File: src/rtl/s_ram_pkg.sv
// -----------------------------------------------------------------------------
// s_ram_pkg
// Shared definitions for the s_RAM path: RAM geometry, the byte type used by
// the init FSM and later stages, the state encoding of the read-back sweep FSM,
// and a small helper used by the read-back checksum logic.
// -----------------------------------------------------------------------------
package s_ram_pkg;

  // s_RAM geometry: 256 bytes, 8-bit address.
  localparam int S_RAM_DEPTH = 256;
  localparam int S_RAM_AW    = 8;

  typedef logic [7:0] byte_t;

  // States of the s_RAM read-back sweep.
  typedef enum logic [2:0] {
    ST_IDLE = 3'd0,
    ST_REQ  = 3'd1,
    ST_WAIT = 3'd2,
    ST_CAPT = 3'd3,
    ST_HOLD = 3'd4,
    ST_DONE = 3'd5
  } rd_state_e;

  // 1 when the byte stored at a location differs from its own address,
  // i.e. the identity initialisation s[i] = i did not hold there.
  function automatic logic byte_differs(input byte_t data, input byte_t addr);
    return (data != addr);
  endfunction

endpackage : s_ram_pkg

File: src/rtl/ram_rd_wait.sv
// -----------------------------------------------------------------------------
// ram_rd_wait
// Read-latency timer for the s_RAM read port. A one-cycle request strobe,
// issued in the cycle the address is first presented, starts a down-counter.
// q_valid_next pulses for exactly one cycle: the cycle after which the RAM
// output q carries the data for that address (RD_LAT cycles after req).
//
// Ports:
//   clock        in  system clock (posedge)
//   reset        in  asynchronous, active-high
//   req          in  one-cycle request strobe (address presented this cycle)
//   q_valid_next out q holds the requested data on the next cycle
// -----------------------------------------------------------------------------
module ram_rd_wait #(
  parameter int RD_LAT = 1   // legal 1..3
) (
  input  logic clock,
  input  logic reset,
  input  logic req,
  output logic q_valid_next
);

  // Counter is loaded with RD_LAT-1 on req; it reaches 1 in the last wait cycle.
  localparam logic [1:0] LAT_M1  = 2'(RD_LAT - 1);
  localparam logic       LAT_ONE = (RD_LAT == 1);

  logic [1:0] cnt_q;
  logic [1:0] cnt_d;

  // Next-count: load on request, count down to zero and park there.
  always_comb begin
    cnt_d = cnt_q;
    if (req) begin
      cnt_d = LAT_M1;
    end else if (cnt_q != 2'd0) begin
      cnt_d = cnt_q - 2'd1;
    end else begin
      cnt_d = cnt_q;
    end
  end

  // Count register.
  always_ff @(posedge clock or posedge reset) begin
    if (reset) begin
      cnt_q <= 2'd0;
    end else begin
      cnt_q <= cnt_d;
    end
  end

  // A single-cycle latency has no wait cycles, so the strobe coincides with req.
  assign q_valid_next = req ? LAT_ONE : (cnt_q == 2'd1);

endmodule : ram_rd_wait

File: src/rtl/s_ram_reader.sv
// -----------------------------------------------------------------------------
// s_ram_reader
// Sweeps s_RAM addresses 0..LAST_ADDR after initialisation and streams every
// byte out on a valid/ready interface, together with the address it came
// from. While sweeping it accumulates a mod-256 sum, an XOR checksum and the
// number of locations where s[i] != i. Results hold until the next start.
//
// Ports:
//   clock      in   system clock (posedge)
//   reset      in   asynchronous, active-high; clears all state
//   start      in   begin a sweep (only looked at while idle)
//   finish     out  one-cycle pulse when the sweep is complete
//   busy       out  high whenever the FSM is not idle
//   address    out  s_RAM read address
//   wren       out  s_RAM write enable, always 0
//   q          in   s_RAM read data (RD_LAT cycles after address)
//   out_data   out  byte read from s_RAM
//   out_addr   out  address out_data came from
//   out_valid  out  out_data/out_addr valid
//   out_ready  in   consumer accepts when out_valid && out_ready
//   sum        out  mod-256 sum of bytes read this sweep
//   xsum       out  XOR of bytes read this sweep
//   mismatch   out  count of locations with s[i] != i (0..256)
// -----------------------------------------------------------------------------
module s_ram_reader
  import s_ram_pkg::*;
#(
  parameter int                    RD_LAT    = 1,      // legal 1..3
  parameter logic [S_RAM_AW-1:0]   LAST_ADDR = 8'd255
) (
  input  logic                clock,
  input  logic                reset,
  input  logic                start,
  output logic                finish,
  output logic                busy,
  output logic [S_RAM_AW-1:0] address,
  output logic                wren,
  input  logic [7:0]          q,
  output logic [7:0]          out_data,
  output logic [S_RAM_AW-1:0] out_addr,
  output logic                out_valid,
  input  logic                out_ready,
  output logic [7:0]          sum,
  output logic [7:0]          xsum,
  output logic [8:0]          mismatch
);

  rd_state_e   state_q,     state_d;
  byte_t       address_q,   address_d;
  byte_t       out_data_q,  out_data_d;
  byte_t       out_addr_q,  out_addr_d;
  byte_t       sum_q,       sum_d;
  byte_t       xsum_q,      xsum_d;
  logic [8:0]  mismatch_q,  mismatch_d;
  logic        out_valid_q, out_valid_d;
  logic        finish_q,    finish_d;
  logic        busy_q,      busy_d;

  logic        rd_req_s;
  logic        q_valid_next_s;

  // The address is first presented in REQ, so that is where the latency timer starts.
  assign rd_req_s = (state_q == ST_REQ);

  ram_rd_wait #(
    .RD_LAT (RD_LAT)
  ) u_rd_wait (
    .clock        (clock),
    .reset        (reset),
    .req          (rd_req_s),
    .q_valid_next (q_valid_next_s)
  );

  // Next-state, datapath updates and output decode of the sweep FSM.
  always_comb begin
    state_d    = state_q;
    address_d  = address_q;
    out_data_d = out_data_q;
    out_addr_d = out_addr_q;
    sum_d      = sum_q;
    xsum_d     = xsum_q;
    mismatch_d = mismatch_q;

    case (state_q)
      ST_IDLE: begin
        if (start) begin
          address_d  = 8'd0;
          sum_d      = 8'd0;
          xsum_d     = 8'd0;
          mismatch_d = 9'd0;
          state_d    = ST_REQ;
        end else begin
          state_d = ST_IDLE;
        end
      end

      ST_REQ: begin
        if (q_valid_next_s) begin
          state_d = ST_CAPT;
        end else begin
          state_d = ST_WAIT;
        end
      end

      ST_WAIT: begin
        if (q_valid_next_s) begin
          state_d = ST_CAPT;
        end else begin
          state_d = ST_WAIT;
        end
      end

      ST_CAPT: begin
        // q is valid for address_q in this cycle; address has not moved since REQ.
        out_data_d = q;
        out_addr_d = address_q;
        sum_d      = sum_q + q;
        xsum_d     = xsum_q ^ q;
        mismatch_d = mismatch_q + {8'd0, byte_differs(q, address_q)};
        state_d    = ST_HOLD;
      end

      ST_HOLD: begin
        if (out_ready) begin
          // Stop at LAST_ADDR instead of incrementing so the counter never wraps.
          if (address_q == LAST_ADDR) begin
            state_d = ST_DONE;
          end else begin
            address_d = address_q + 8'd1;
            state_d   = ST_REQ;
          end
        end else begin
          state_d = ST_HOLD;
        end
      end

      ST_DONE: begin
        state_d = ST_IDLE;
      end

      default: begin
        state_d = ST_IDLE;
      end
    endcase

    // Flag outputs are decoded from the next state so they can be registered
    // and still line up with the state they describe.
    out_valid_d = (state_d == ST_HOLD);
    finish_d    = (state_d == ST_DONE);
    busy_d      = (state_d != ST_IDLE);
  end

  // State and datapath registers.
  always_ff @(posedge clock or posedge reset) begin
    if (reset) begin
      state_q     <= ST_IDLE;
      address_q   <= 8'd0;
      out_data_q  <= 8'd0;
      out_addr_q  <= 8'd0;
      sum_q       <= 8'd0;
      xsum_q      <= 8'd0;
      mismatch_q  <= 9'd0;
      out_valid_q <= 1'b0;
      finish_q    <= 1'b0;
      busy_q      <= 1'b0;
    end else begin
      state_q     <= state_d;
      address_q   <= address_d;
      out_data_q  <= out_data_d;
      out_addr_q  <= out_addr_d;
      sum_q       <= sum_d;
      xsum_q      <= xsum_d;
      mismatch_q  <= mismatch_d;
      out_valid_q <= out_valid_d;
      finish_q    <= finish_d;
      busy_q      <= busy_d;
    end
  end

  assign address   = address_q;
  assign wren      = 1'b0;
  assign out_data  = out_data_q;
  assign out_addr  = out_addr_q;
  assign out_valid = out_valid_q;
  assign finish    = finish_q;
  assign busy      = busy_q;
  assign sum       = sum_q;
  assign xsum      = xsum_q;
  assign mismatch  = mismatch_q;

endmodule : s_ram_reader
File: config.mk
export PLATFORM = asap7
export DESIGN_NAME = s_ram_reader
export DESIGN_NICKNAME = d
export VERILOG_FILES = /design/src/rtl/s_ram_pkg.sv /design/src/rtl/ram_rd_wait.sv /design/src/rtl/s_ram_reader.sv
export SDC_FILE = /design/constraint.sdc
export NUM_CORES = 1
export LEC_CHECK = 0
export BUFFER_PORTS_ARGS = -buffer_cell BUFx3_ASAP7_75t_R
export CORE_MARGIN = 1
export CORE_UTILIZATION = 50
export CORNER = BC
export CTS_BUF_LIST = BUFx4_ASAP7_75t_R BUFx8_ASAP7_75t_R
export DETAILED_ROUTE_END_ITERATION = 6
export GPL_TIMING_DRIVEN = 1
export PLACE_DENSITY = 0.76
export SYNTH_ARGS = -nofsm -noshare
export SYNTH_HDL_FRONTEND = slang
export SYNTH_SLANG_ARGS = --single-unit
export TNS_END_PERCENT = 100
File: constraint.sdc
# times in ps, capacitances in fF
create_clock -name clock -period 210 [get_ports clock]
set_input_delay 10.5 -clock clock [delete_from_list [all_inputs] [get_ports clock]]
set_output_delay 10.5 -clock clock [all_outputs]
set_load 1 [all_outputs]
==> results of run 1 <==
## cell usage in the layout, fill, tap and decap left out, types with 9 or more instances in the layout
cell type	netlist	routed
AO21x1	32	32
NAND2x1	24	24
INVx1	73	71
AND3x1	19	19
DFFASRHQNx1	57	57
OA21x2	29	29
TIEHIx1	1	57
BUFx2	12	12
OR3x1	9	9
AND2x2	15	14
BUFx4	0	10
NOR2x1	10	10
BUFx3	0	103
OAI21x1	9	9
## metrics by stage
step                      cell area (um2)  setup TNS [ps]  cells  hold slack (ps)  util, %
after floorplan                      52.1           -93.5    425             15.4        -
after global placement               61.4           -25.0    579             31.8     63.9
after detailed placement             61.4           -36.3    579             32.0     63.9
after CTS                            64.2           -56.8    609            0.634     66.9
after global routing                 64.9            -113    614            0.784     67.5
final                                64.9           -73.4    614            -1.07     67.5
## metal layers
metal / wire length [um] / up-vias
M7: 0 / -
M6: 0 / 0
M5: 50 / 0
M4: 112 / 52
M3: 486 / 250
M2: 365 / 2092
M1: - / 1483
## worst max-delay path, stage by stage (launching register included)
cell and delay (ps):
DFFASRHQNx1 44, INVx1 9, AND2x2 18, FAx1 19, INVx1 11, MAJx2 21
AO221x1 21, AO22x2 19, XNOR2x2 22, AO21x1 14, OA21x2 15
## flip-flops by register name, indices dropped and copies added, names as in the netlist
register / cells
address: 8
busy: 1
finish: 1
mismatch: 9
out_addr: 8
out_data: 8
out_valid: 1
state_q: 3
sum: 8
u_rd_wait.cnt_q: 2
xsum: 8
## timing repair
item                                    CTS  global route
endpoints found under the hold margin    18             0
endpoints found under the setup margin    9            15
setup buffers                             3             5
hold buffers                             12             0
resized for setup                         3             4
pin swaps                                 3            10
## power by group through the flow
stage	Clock (mW)	Sequential, mW	Combinational (mW)
after global routing	0.347	0.626	1.25
after floorplan	0	0.622	0.838
final	0.331	0.618	1.19
after detailed placement	0	0.626	1.17
after CTS	0.333	0.618	1.18
after global placement	0	0.624	1.15
## final cells by class
class                   count  share of cell area (%)
tie cells                  58                    3.91
clock inverters             2                   0.225
repair buffers            121                    16.5
clock buffers              13                    2.38
multi-input cells         217                    35.3
well taps                  72                    3.24
flip-flops and latches     57                    33.3
inverters                  74                    5.10
## final timing paths
check | from | end | slack [ps] | cells past startpoint
setup / recovery | sum[0] | sum[6] | -19 | 10
hold / removal | reset | sum[5] | -1 | 3
setup reg to reg | sum[0] | sum[6] | -19 | 10
hold reg to reg | u_rd_wait.cnt_q[0] | u_rd_wait.cnt_q[0] | 45 | 1
max in group asynchronous | reset | mismatch[5] | 179 | 3
min in group clock | q[7] | xsum[7] | -0.2 | 4
## logic make-up (layout without fill, tap and decap cells)
kind of cell | Yosys count | after routing | share of synthesized area [%]
AND/OR/NAND/NOR | 104 | 104 | 19.6
flip-flops | 57 | 57 | 43.5
other | 2 | 58 | 0.176
adder cells (fa/ha/maj) | 4 | 4 | 1.20
XOR/XNOR | 13 | 13 | 4.20
AO/OA/AOI/OAI | 96 | 96 | 21.0
buffers and inverters | 93 | 210 | 10.3
==> results.md, run 1 <==
- Status: complete, but fails checks
- Violated checks: hold timing, setup timing
- P per Cell Area: roughly 33000 nW/um2
- Routed Antenna Nets: 0
- First-pass GRT wire length: ~1700 um
- LEAKAGE: around 38 nW
- Place WS: -15.4 ps
- Synth cell count leaders: 73 x INVx1, 57 x DFFASRHQNx1, 32 x AO21x1
- Clock Latency Late Sink: about 46 ps
- Clock Skew: 3.77 ps
- Maximum VDD drop: between 0.01 and 0.015 V
- Endpoints failing setup: 10
- Max Root-Sink Buffers: 2
- Startpoint Class: register
- Initial Util: just over 50%
- Switching Share: a little over a third
- Max-slew violations: 0
- Most Used Layer, Global Route: M2
- Wirelength per Cell: between 1.5 and 2 um
- Initial DRC count: ~130
- Post-synth top flop: DFFASRHQNx1
- Vias in the first global route: between 3000 and 4000
- Psw: around 770 uW
- TritonCTS clock tree: built
- RSZ-0062 raised after global routing: yes
- #FFs+latches synth: 57
- Post-synth cell types: between 40 and 50
- Min-delay worst type: in2async
- Die width: around 12 um
- Die Footprint: roughly 140 um2
- Register area: roughly 22 um2
- Period minus WS final: approximately 230 ps
- Critical path peak fanout: 2
- Synth warn: 1
- Die Height: around 12 um
- Overall routed net length: ~1000 um
- Sequential share of the synthesized area: 43.5%
- M3 layer usage reported by global route: about 18%
- Sequential share of power: between 20% and 30%
- PnR Total Power: roughly 2.1 mW
- Via count: a little under 4000
- P&R area growth vs syn: 30.7%
- Combinational share of power: a little under three fifths
- Overall routing resource usage: under 10%
- Placer congestion estimate: 0.599
- Hold_ws: -1.07 ps
- Synth top area share: between 40% and 50%
- Max-cap viol count: 0
- Crit path kind: reg2reg
- Count leader, synth: INVx1
- Critical Path AT: 260 ps
- DRC: 0
- 1st-pass router iterations: 4
- Port Buffers: 63
- Antenna diodes: 0
- Final-stage net count: about 550
- Share of layout cells above drive strength 1: roughly two fifths
- H-tree depth: 3
- Synth top area cells: DFFASRHQNx1 44%, INVx1 6.4%, OA21x2 6.0%
- Post-detail-place hpwl: 748 um
- Fmax: 4370 MHz
- Tightest Pin Transition: 131 ps
- PnR worst setup slack: -18.8 ps
- Avg Cell Area, Syn: ~0.13 um2
- M2 Track Usage GR: between 20% and 30%
- CTS clk-pin slew, worst paths: roughly 17 ps
- CTS buffer count: 9
- Fin crit share: 109%
- Core Footprint: just under 100 um2
- Gr ovfl total: 0
- Multi-input gate area: roughly 23 um2
- Clock power frac: 15.5%
- Root Driver: BUFx4
- Mapped Cells: 369
- FP Rows: 36
- Largest net degree at the start of global routing: between 50 and 60
- Internal Power: 1.37 mW
- Post-synthesis async set-or-reset flop share: 100%
- Crit. End Element: register
- Top Ports: between 60 and 70
- Via density: 6.31
- Sink Count: 57
- Endpoints failing hold: 3
- Required @ worst endpoint: ~240 ps
- Max transition margin: roughly three fifths
- Yosys top cell by area: DFFASRHQNx1
- Fillers: roughly 540
- GR Util M4: between 2 and 2.5%
- Synth Cell Area: 49.6 um2
(Power assumes the default switching activity.)
==> inputs of run 2 (changes only) <==
GPL_TIMING_DRIVEN = 0   (was 1)
clock period = 200 ps   (was 210 ps; I/O delays follow)
==> run 2 against run 1 <==
  * The run ends with setup timing unresolved
  * First-iteration DRC count decreased by 41%
  * Setup slack lost 9.2 ps
  * Clock power fell by 3%
  * Routed wire length increased by 4.7%
  * Combinational power is 7% higher
  * Core utilization up 1.0 points
  * Global-route usage is 0.28 points higher
  * Register-to-register slack got worse by 9 ps
  * Clock skew shrank 0.88 ps
  * Fmax grew 0.36%
  * Critical path depth is the same
  * Critical endpoint unchanged
==> results.md, run 2 (same netlist as run 1, synthesis figures left out) <==
- Clock Latency Late Sink: 46 ps (about the same)
- Endpoints failing hold: 0 (was 3)
- Most common cell after layout, fill and taps aside: BUFx3 (unchanged)
- Routed Antenna Nets: 0 (unchanged)
- LEAKAGE: 39.0 nW (was 37.7 nW)
- Critical path peak fanout: 2 (unchanged)
- Fin crit share: 114% (was 109%)
- Max transition margin: 83.8% (was 59.0%)
- Initial Util: 51.7% (unchanged)
- PnR Total Power: 2.24 mW (was 2.14 mW)
- Via count: 3915 (was 3877)
- CTS clk-pin slew, worst paths: 16 ps (was 17 ps)
- Wirelength per Cell: 1.71 um (was 1.65 um)
- Required @ worst endpoint: 233 ps (was 241 ps)
- Initial DRC count: 79 (was 133)
- P per Cell Area: 34000 nW/um2 (was 33000 nW/um2)
- Max-slew violations: 0 (unchanged)
- CTS buffer count: 9 (unchanged)
- Via density: 6.28 (was 6.31)
- FP Rows: 36 (unchanged)
- Largest net degree at the start of global routing: 43 (was 58)
- PnR worst setup slack: -28.0 ps (was -18.8 ps)
- Status: complete, but fails checks (unchanged)
- Maximum VDD drop: 0.0115 V (was 0.0122 V)
- Die Height: 12.0 um (unchanged)
- Post-detail-place hpwl: 759 um (was 748 um)
- Crit. End Element: register (unchanged)
- Placer congestion estimate: 0.595 (was 0.599)
- Endpoints failing setup: 17 (was 10)
- Critical Path AT: 261 ps (was 260 ps)
- Multi-input gate area: 22.9 um2 (about the same)
- Crit path kind: reg2reg (unchanged)
- H-tree depth: 3 (unchanged)
- Min-delay worst type: in2reg (was in2async)
- Final TNS setup: -236 ps (was -73.4 ps)
- DRC: 0 (unchanged)
- Fmax: 4390 MHz (was 4370 MHz)
- Register area: 21.6 um2 (unchanged)
- Vias in the first global route: 3619 (was 3653)
- Max Root-Sink Buffers: 2 (unchanged)
- Share of layout cells above drive strength 1: 43.4% (was 41.7%)
- Port Buffers: 61 (was 63)
- Top Ports: 65 (unchanged)
- Sink Count: 57 (unchanged)
- First-pass GRT wire length: 1690 um (was 1670 um)
- Overall routed net length: 1060 um (was 1020 um)
- Fillers: 521 (was 539)
- Overall routing resource usage: 9.46% (was 9.18%)
- TritonCTS clock tree: built (unchanged)
- RSZ-0062 raised after global routing: yes (unchanged)
- Gr ovfl total: 0 (unchanged)
- Tightest Pin Transition: 51.9 ps (was 131 ps)
- Core Footprint: 96.1 um2 (unchanged)
- Root Driver: BUFx4 (unchanged)
- Die width: 12.0 um (unchanged)
- Period minus WS final: 228 ps (was 229 ps)
- Violated checks: setup timing (was hold timing, setup timing)
- Largest register FFs: 9 (unchanged)
- Clock Skew: 2.89 ps (was 3.77 ps)
- Die Footprint: 143 um2 (unchanged)
- 1st-pass router iterations: 4 (unchanged)
- Startpoint Class: register (unchanged)
- Hold_ws: 1.02 ps (was -1.07 ps)
- Antenna diodes: 0 (unchanged)
- Final-stage net count: 559 (was 551)
- P&R area growth vs syn: 32.7% (was 30.7%)
- Max-cap viol count: 0 (unchanged)
- Most frequent cells in the layout: 96 x BUFx3, 68 x INVx1, 57 x DFFASRHQNx1, 57 x TIEHIx1, 32 x AO21x1 (was 103 x BUFx3, 71 x INVx1, 57 x DFFASRHQNx1, 57 x TIEHIx1, 32 x AO21x1)
-- run 2: worst max-delay path: stages, from the launching register on --
cell,delay (ps)
DFFASRHQNx1,44
INVx1,10
AND2x2,18
FAx1,19
INVx1,11
MAJx2,21
AO221x1,21
AO22x1,19
XNOR2x2,22
AO21x1,14
OA21x2,15
-- run 2: worst paths after layout --
path / startpoint / slack [ps] / cells after the start / end
setup / recovery: sum[0] / -28 / 10 / sum[6]
max in group asynchronous: reset / 150 / 6 / mismatch[7]
hold reg to reg: sum[5] / 45 / 1 / sum[5]
min in group asynchronous: reset / 4 / 5 / xsum[1]
setup reg to reg: sum[0] / -28 / 10 / sum[6]
hold / removal: q[7] / 1 / 4 / xsum[7]
-- run 2: repair_timing --
item	CTS	global route
endpoints found under the hold margin	38	0
pin swaps	18	15
resized for setup	12	8
setup buffers	27	11
hold buffers	15	0
setup endpoints to repair	21	31
-- run 2: stage by stage --
step                setup slack, ps  cell area [um2]  utilization [%]  cells
floorplan                     -29.1             52.1                -    425
global placement              -37.1             59.5             62.0    558
detailed placement            -40.7             59.9             62.3    559
CTS                           -28.1             65.2             67.9    617
global route                  -34.9             65.8             68.5    623
finish                        -28.0             65.8             68.5    623
-- run 2: layout make-up --
cell class | count | area share [%]
Multi-Input combinational cell | 217 | 34.9
Tie cell | 58 | 3.85
Tap cell | 72 | 3.19
Buffer | 16 | 2.41
Sequential cell | 57 | 32.8
Inverter | 74 | 5.09
Timing Repair Buffer | 113 | 15.4
Clock inverter | 5 | 0.554
Clock buffer | 11 | 1.82
-- run 2: layer usage --
layer  track usage, %  wire (um)
M2               21.2        378
M3               19.1        526
M4               2.59        111
M5               3.51         46
M6                  0          0
M7                  0          0
-- run 2: report_power, final --
group | internal [mW] | switching, mW | total (mW)
clock network | 0.153 | 0.168 | 0.321
registers | 0.566 | 0.0793 | 0.645
logic | 0.690 | 0.583 | 1.27
==> inputs of run 3 (changes only) <==
BUFFER_PORTS_ARGS = -buffer_cell BUFx2_ASAP7_75t_R   (was -buffer_cell BUFx3_ASAP7_75t_R)
==> run 3 against run 2 <==
  * The flow still finishes with violations (setup timing)
  * Fmax shrank 0.45%
  * Worst hold slack gained 0.37 ps
  * Highest routed layer is now M6
  * Count of clock-buffer cells in the layout is the same
  * First-iteration DRC count shrank 14%
  * Sequential cell count is the same
  * Sequential share of layout area grew 0.27 points
  * Final cell count grew 0.64%
  * Via count grew 0.43%
  * Sequential power is essentially flat
  * Critical path depth is the same
  * Routed wire length grew 0.66%
==> results.md, run 3 (same netlist as run 1, synthesis figures left out) <==
- P per Cell Area: 33700 nW/um2 (was 34000 nW/um2)
- Required @ worst endpoint: 233 ps (about the same)
- Core Footprint: 96.1 um2 (unchanged)
- RSZ-0062 raised after global routing: yes (unchanged)
- Crit. End Element: register (unchanged)
- Wirelength per Cell: 1.71 um (about the same)
- Violated checks: setup timing (unchanged)
- DRC: 0 (unchanged)
- Hold path start: q[1] (was q[7])
- Max transition margin: 76.3% (was 83.8%)
- Fillers: 559 (was 521)
- 1st-pass router iterations: 4 (unchanged)
- FP Rows: 36 (unchanged)
- Post-detail-place hpwl: 767 um (was 759 um)
- Gr ovfl total: 0 (unchanged)
- Most Used Layer, Global Route: M2 (unchanged)
- Die Footprint: 143 um2 (unchanged)
- Routed Antenna Nets: 0 (unchanged)
- CTS buffer count: 9 (unchanged)
- Antenna diodes: 0 (unchanged)
- Critical Path AT: 262 ps (was 261 ps)
- Overall routing resource usage: 9.59% (was 9.46%)
- Initial Util: 51.7% (unchanged)
- Largest net degree at the start of global routing: 45 (was 43)
- Placer congestion estimate: 0.594 (was 0.595)
- LEAKAGE: 37.9 nW (was 39.0 nW)
- Fmax: 4370 MHz (was 4390 MHz)
- Share of layout cells above drive strength 1: 43.6% (was 43.4%)
- CTS clk-pin slew, worst paths: 15 ps (was 16 ps)
- Fin crit share: 115% (was 114%)
- Via count: 3932 (was 3915)
- First-pass GRT wire length: 1720 um (was 1690 um)
- Top Ports: 65 (unchanged)
- TritonCTS clock tree: built (unchanged)
- Max-cap viol count: 0 (unchanged)
- Period minus WS final: 229 ps (was 228 ps)
- Place WS: -40.8 ps (was -40.7 ps)
- Via density: 6.27 (was 6.28)
- Port Buffers: 61 (unchanged)
- Sink Count: 57 (unchanged)
- Maximum VDD drop: 0.00952 V (was 0.0115 V)
- Die width: 12.0 um (unchanged)
- M2 Track Usage GR: 20.9% (was 21.2%)
- Status: complete, but fails checks (unchanged)
- M3 layer usage reported by global route: 19.8% (was 19.1%)
- GR Util M4: 2.56% (was 2.59%)
- Crit path launch: sum[0] (unchanged)
- Min-delay worst type: in2reg (unchanged)
- Largest register FFs: 9 (unchanged)
- Worst R2R Start: sum[0] (unchanged)
- Fin cells: 627 (was 623)
- Critical path peak fanout: 2 (unchanged)
- Clock Latency Late Sink: 45 ps (was 46 ps)
- Clock Skew: 2.95 ps (was 2.89 ps)
- Max Root-Sink Buffers: 2 (unchanged)
- Final core occ: 68.0% (was 68.5%)
- Crit path kind: reg2reg (unchanged)
- Die Height: 12.0 um (unchanged)
- Endpoints failing setup: 16 (was 17)
- Cells after DPL: 559 (unchanged)
- Overall routed net length: 1070 um (was 1060 um)
- Most frequent cells in the layout: 83 x BUFx2, 68 x INVx1, 57 x DFFASRHQNx1, 57 x TIEHIx1, 39 x BUFx3 (was 96 x BUFx3, 68 x INVx1, 57 x DFFASRHQNx1, 57 x TIEHIx1, 32 x AO21x1)
- Max-slew violations: 0 (unchanged)
- PnR worst setup slack: -29.0 ps (was -28.0 ps)
- Final-stage net count: 563 (was 559)
- Initial DRC count: 68 (was 79)
- Startpoint Class: register (unchanged)
- H-tree depth: 3 (unchanged)
- Endpoints failing hold: 0 (unchanged)
- Vias in the first global route: 3686 (was 3619)
- Most common cell after layout, fill and taps aside: BUFx2 (was BUFx3)
- Tightest Pin Transition: 76.0 ps (was 51.9 ps)
- P&R area growth vs syn: 31.6% (was 32.7%)
- Hold_ws: 1.39 ps (was 1.02 ps)
- Root Driver: BUFx4 (unchanged)
-- run 3: cell count changes in the layout (fill, tap and decap cells not counted) --
cell	before	now
BUFx2	22	83
BUFx3	96	39
INVx3	2	0
AND2x2	14	13
AND2x4	1	2
INVx2	7	8
INVx4	1	2
NOR2x1	9	10
NOR2x2	1	0
-- run 3: power by group --
part / switching, mW / internal, mW
sequential: 0.0807 / 0.566
clock: 0.167 / 0.153
combinational: 0.582 / 0.651
-- run 3: stage by stage --
step | total power [mW] | instance area (um2) | TNS, ps
CTS | 2.17 | 64.3 | -161
finish | 2.20 | 65.3 | -194
detailed placement | 1.78 | 59.0 | -360
floorplan | 1.53 | 52.1 | -194
global placement | 1.76 | 58.6 | -320
global route | 2.28 | 65.3 | -281
-- run 3: worst paths after layout --
check | slack [ps] | cells after the start | to
min in group asynchronous | 3 | 5 | out_addr[7]
hold / removal | 1 | 3 | out_data[1]
setup reg to reg | -29 | 10 | sum[6]
max in group asynchronous | 165 | 5 | xsum[4]
hold reg to reg | 46 | 1 | u_rd_wait.cnt_q[0]
setup / recovery | -29 | 10 | sum[6]
-- run 3: cell type report --
cell class              instances  area [um2]  area share (%)
plain buffers                  18        1.81            2.77
clock buffers                  11        1.20            1.83
clock inverters                 5       0.365           0.558
inverters                      74        3.35            5.14
multi-input cells             217        22.9            35.1
flip-flops and latches         57        21.6            33.1
well taps                      72        2.10            3.22
tie cells                      58        2.54            3.89
repair buffers                115        9.37            14.4
-- run 3: worst max-delay path: stages (launching register included) --
cell	delay, ps
DFFASRHQNx1	43
INVx1	10
AND2x2	18
FAx1	19
INVx1	11
MAJx2	22
AO221x1	21
AO22x1	20
XNOR2x2	22
AO21x1	14
OA21x2	15
-- run 3: timing repair --
action | in CTS | in global routing
endpoints found under the setup margin | 21 | 31
resized for setup | 12 | 6
hold endpoints to repair | 29 | 0
pin swaps | 17 | 15
hold buffers | 14 | 0
setup buffers | 28 | 13
-- run 3: metal layers --
metal  part of all wire [%]  wire length [um]
M4                       10               108
M7                        0                 0
M6                     0.28                 3
M3                       50               530
M2                       35               379
M5                      4.4                47
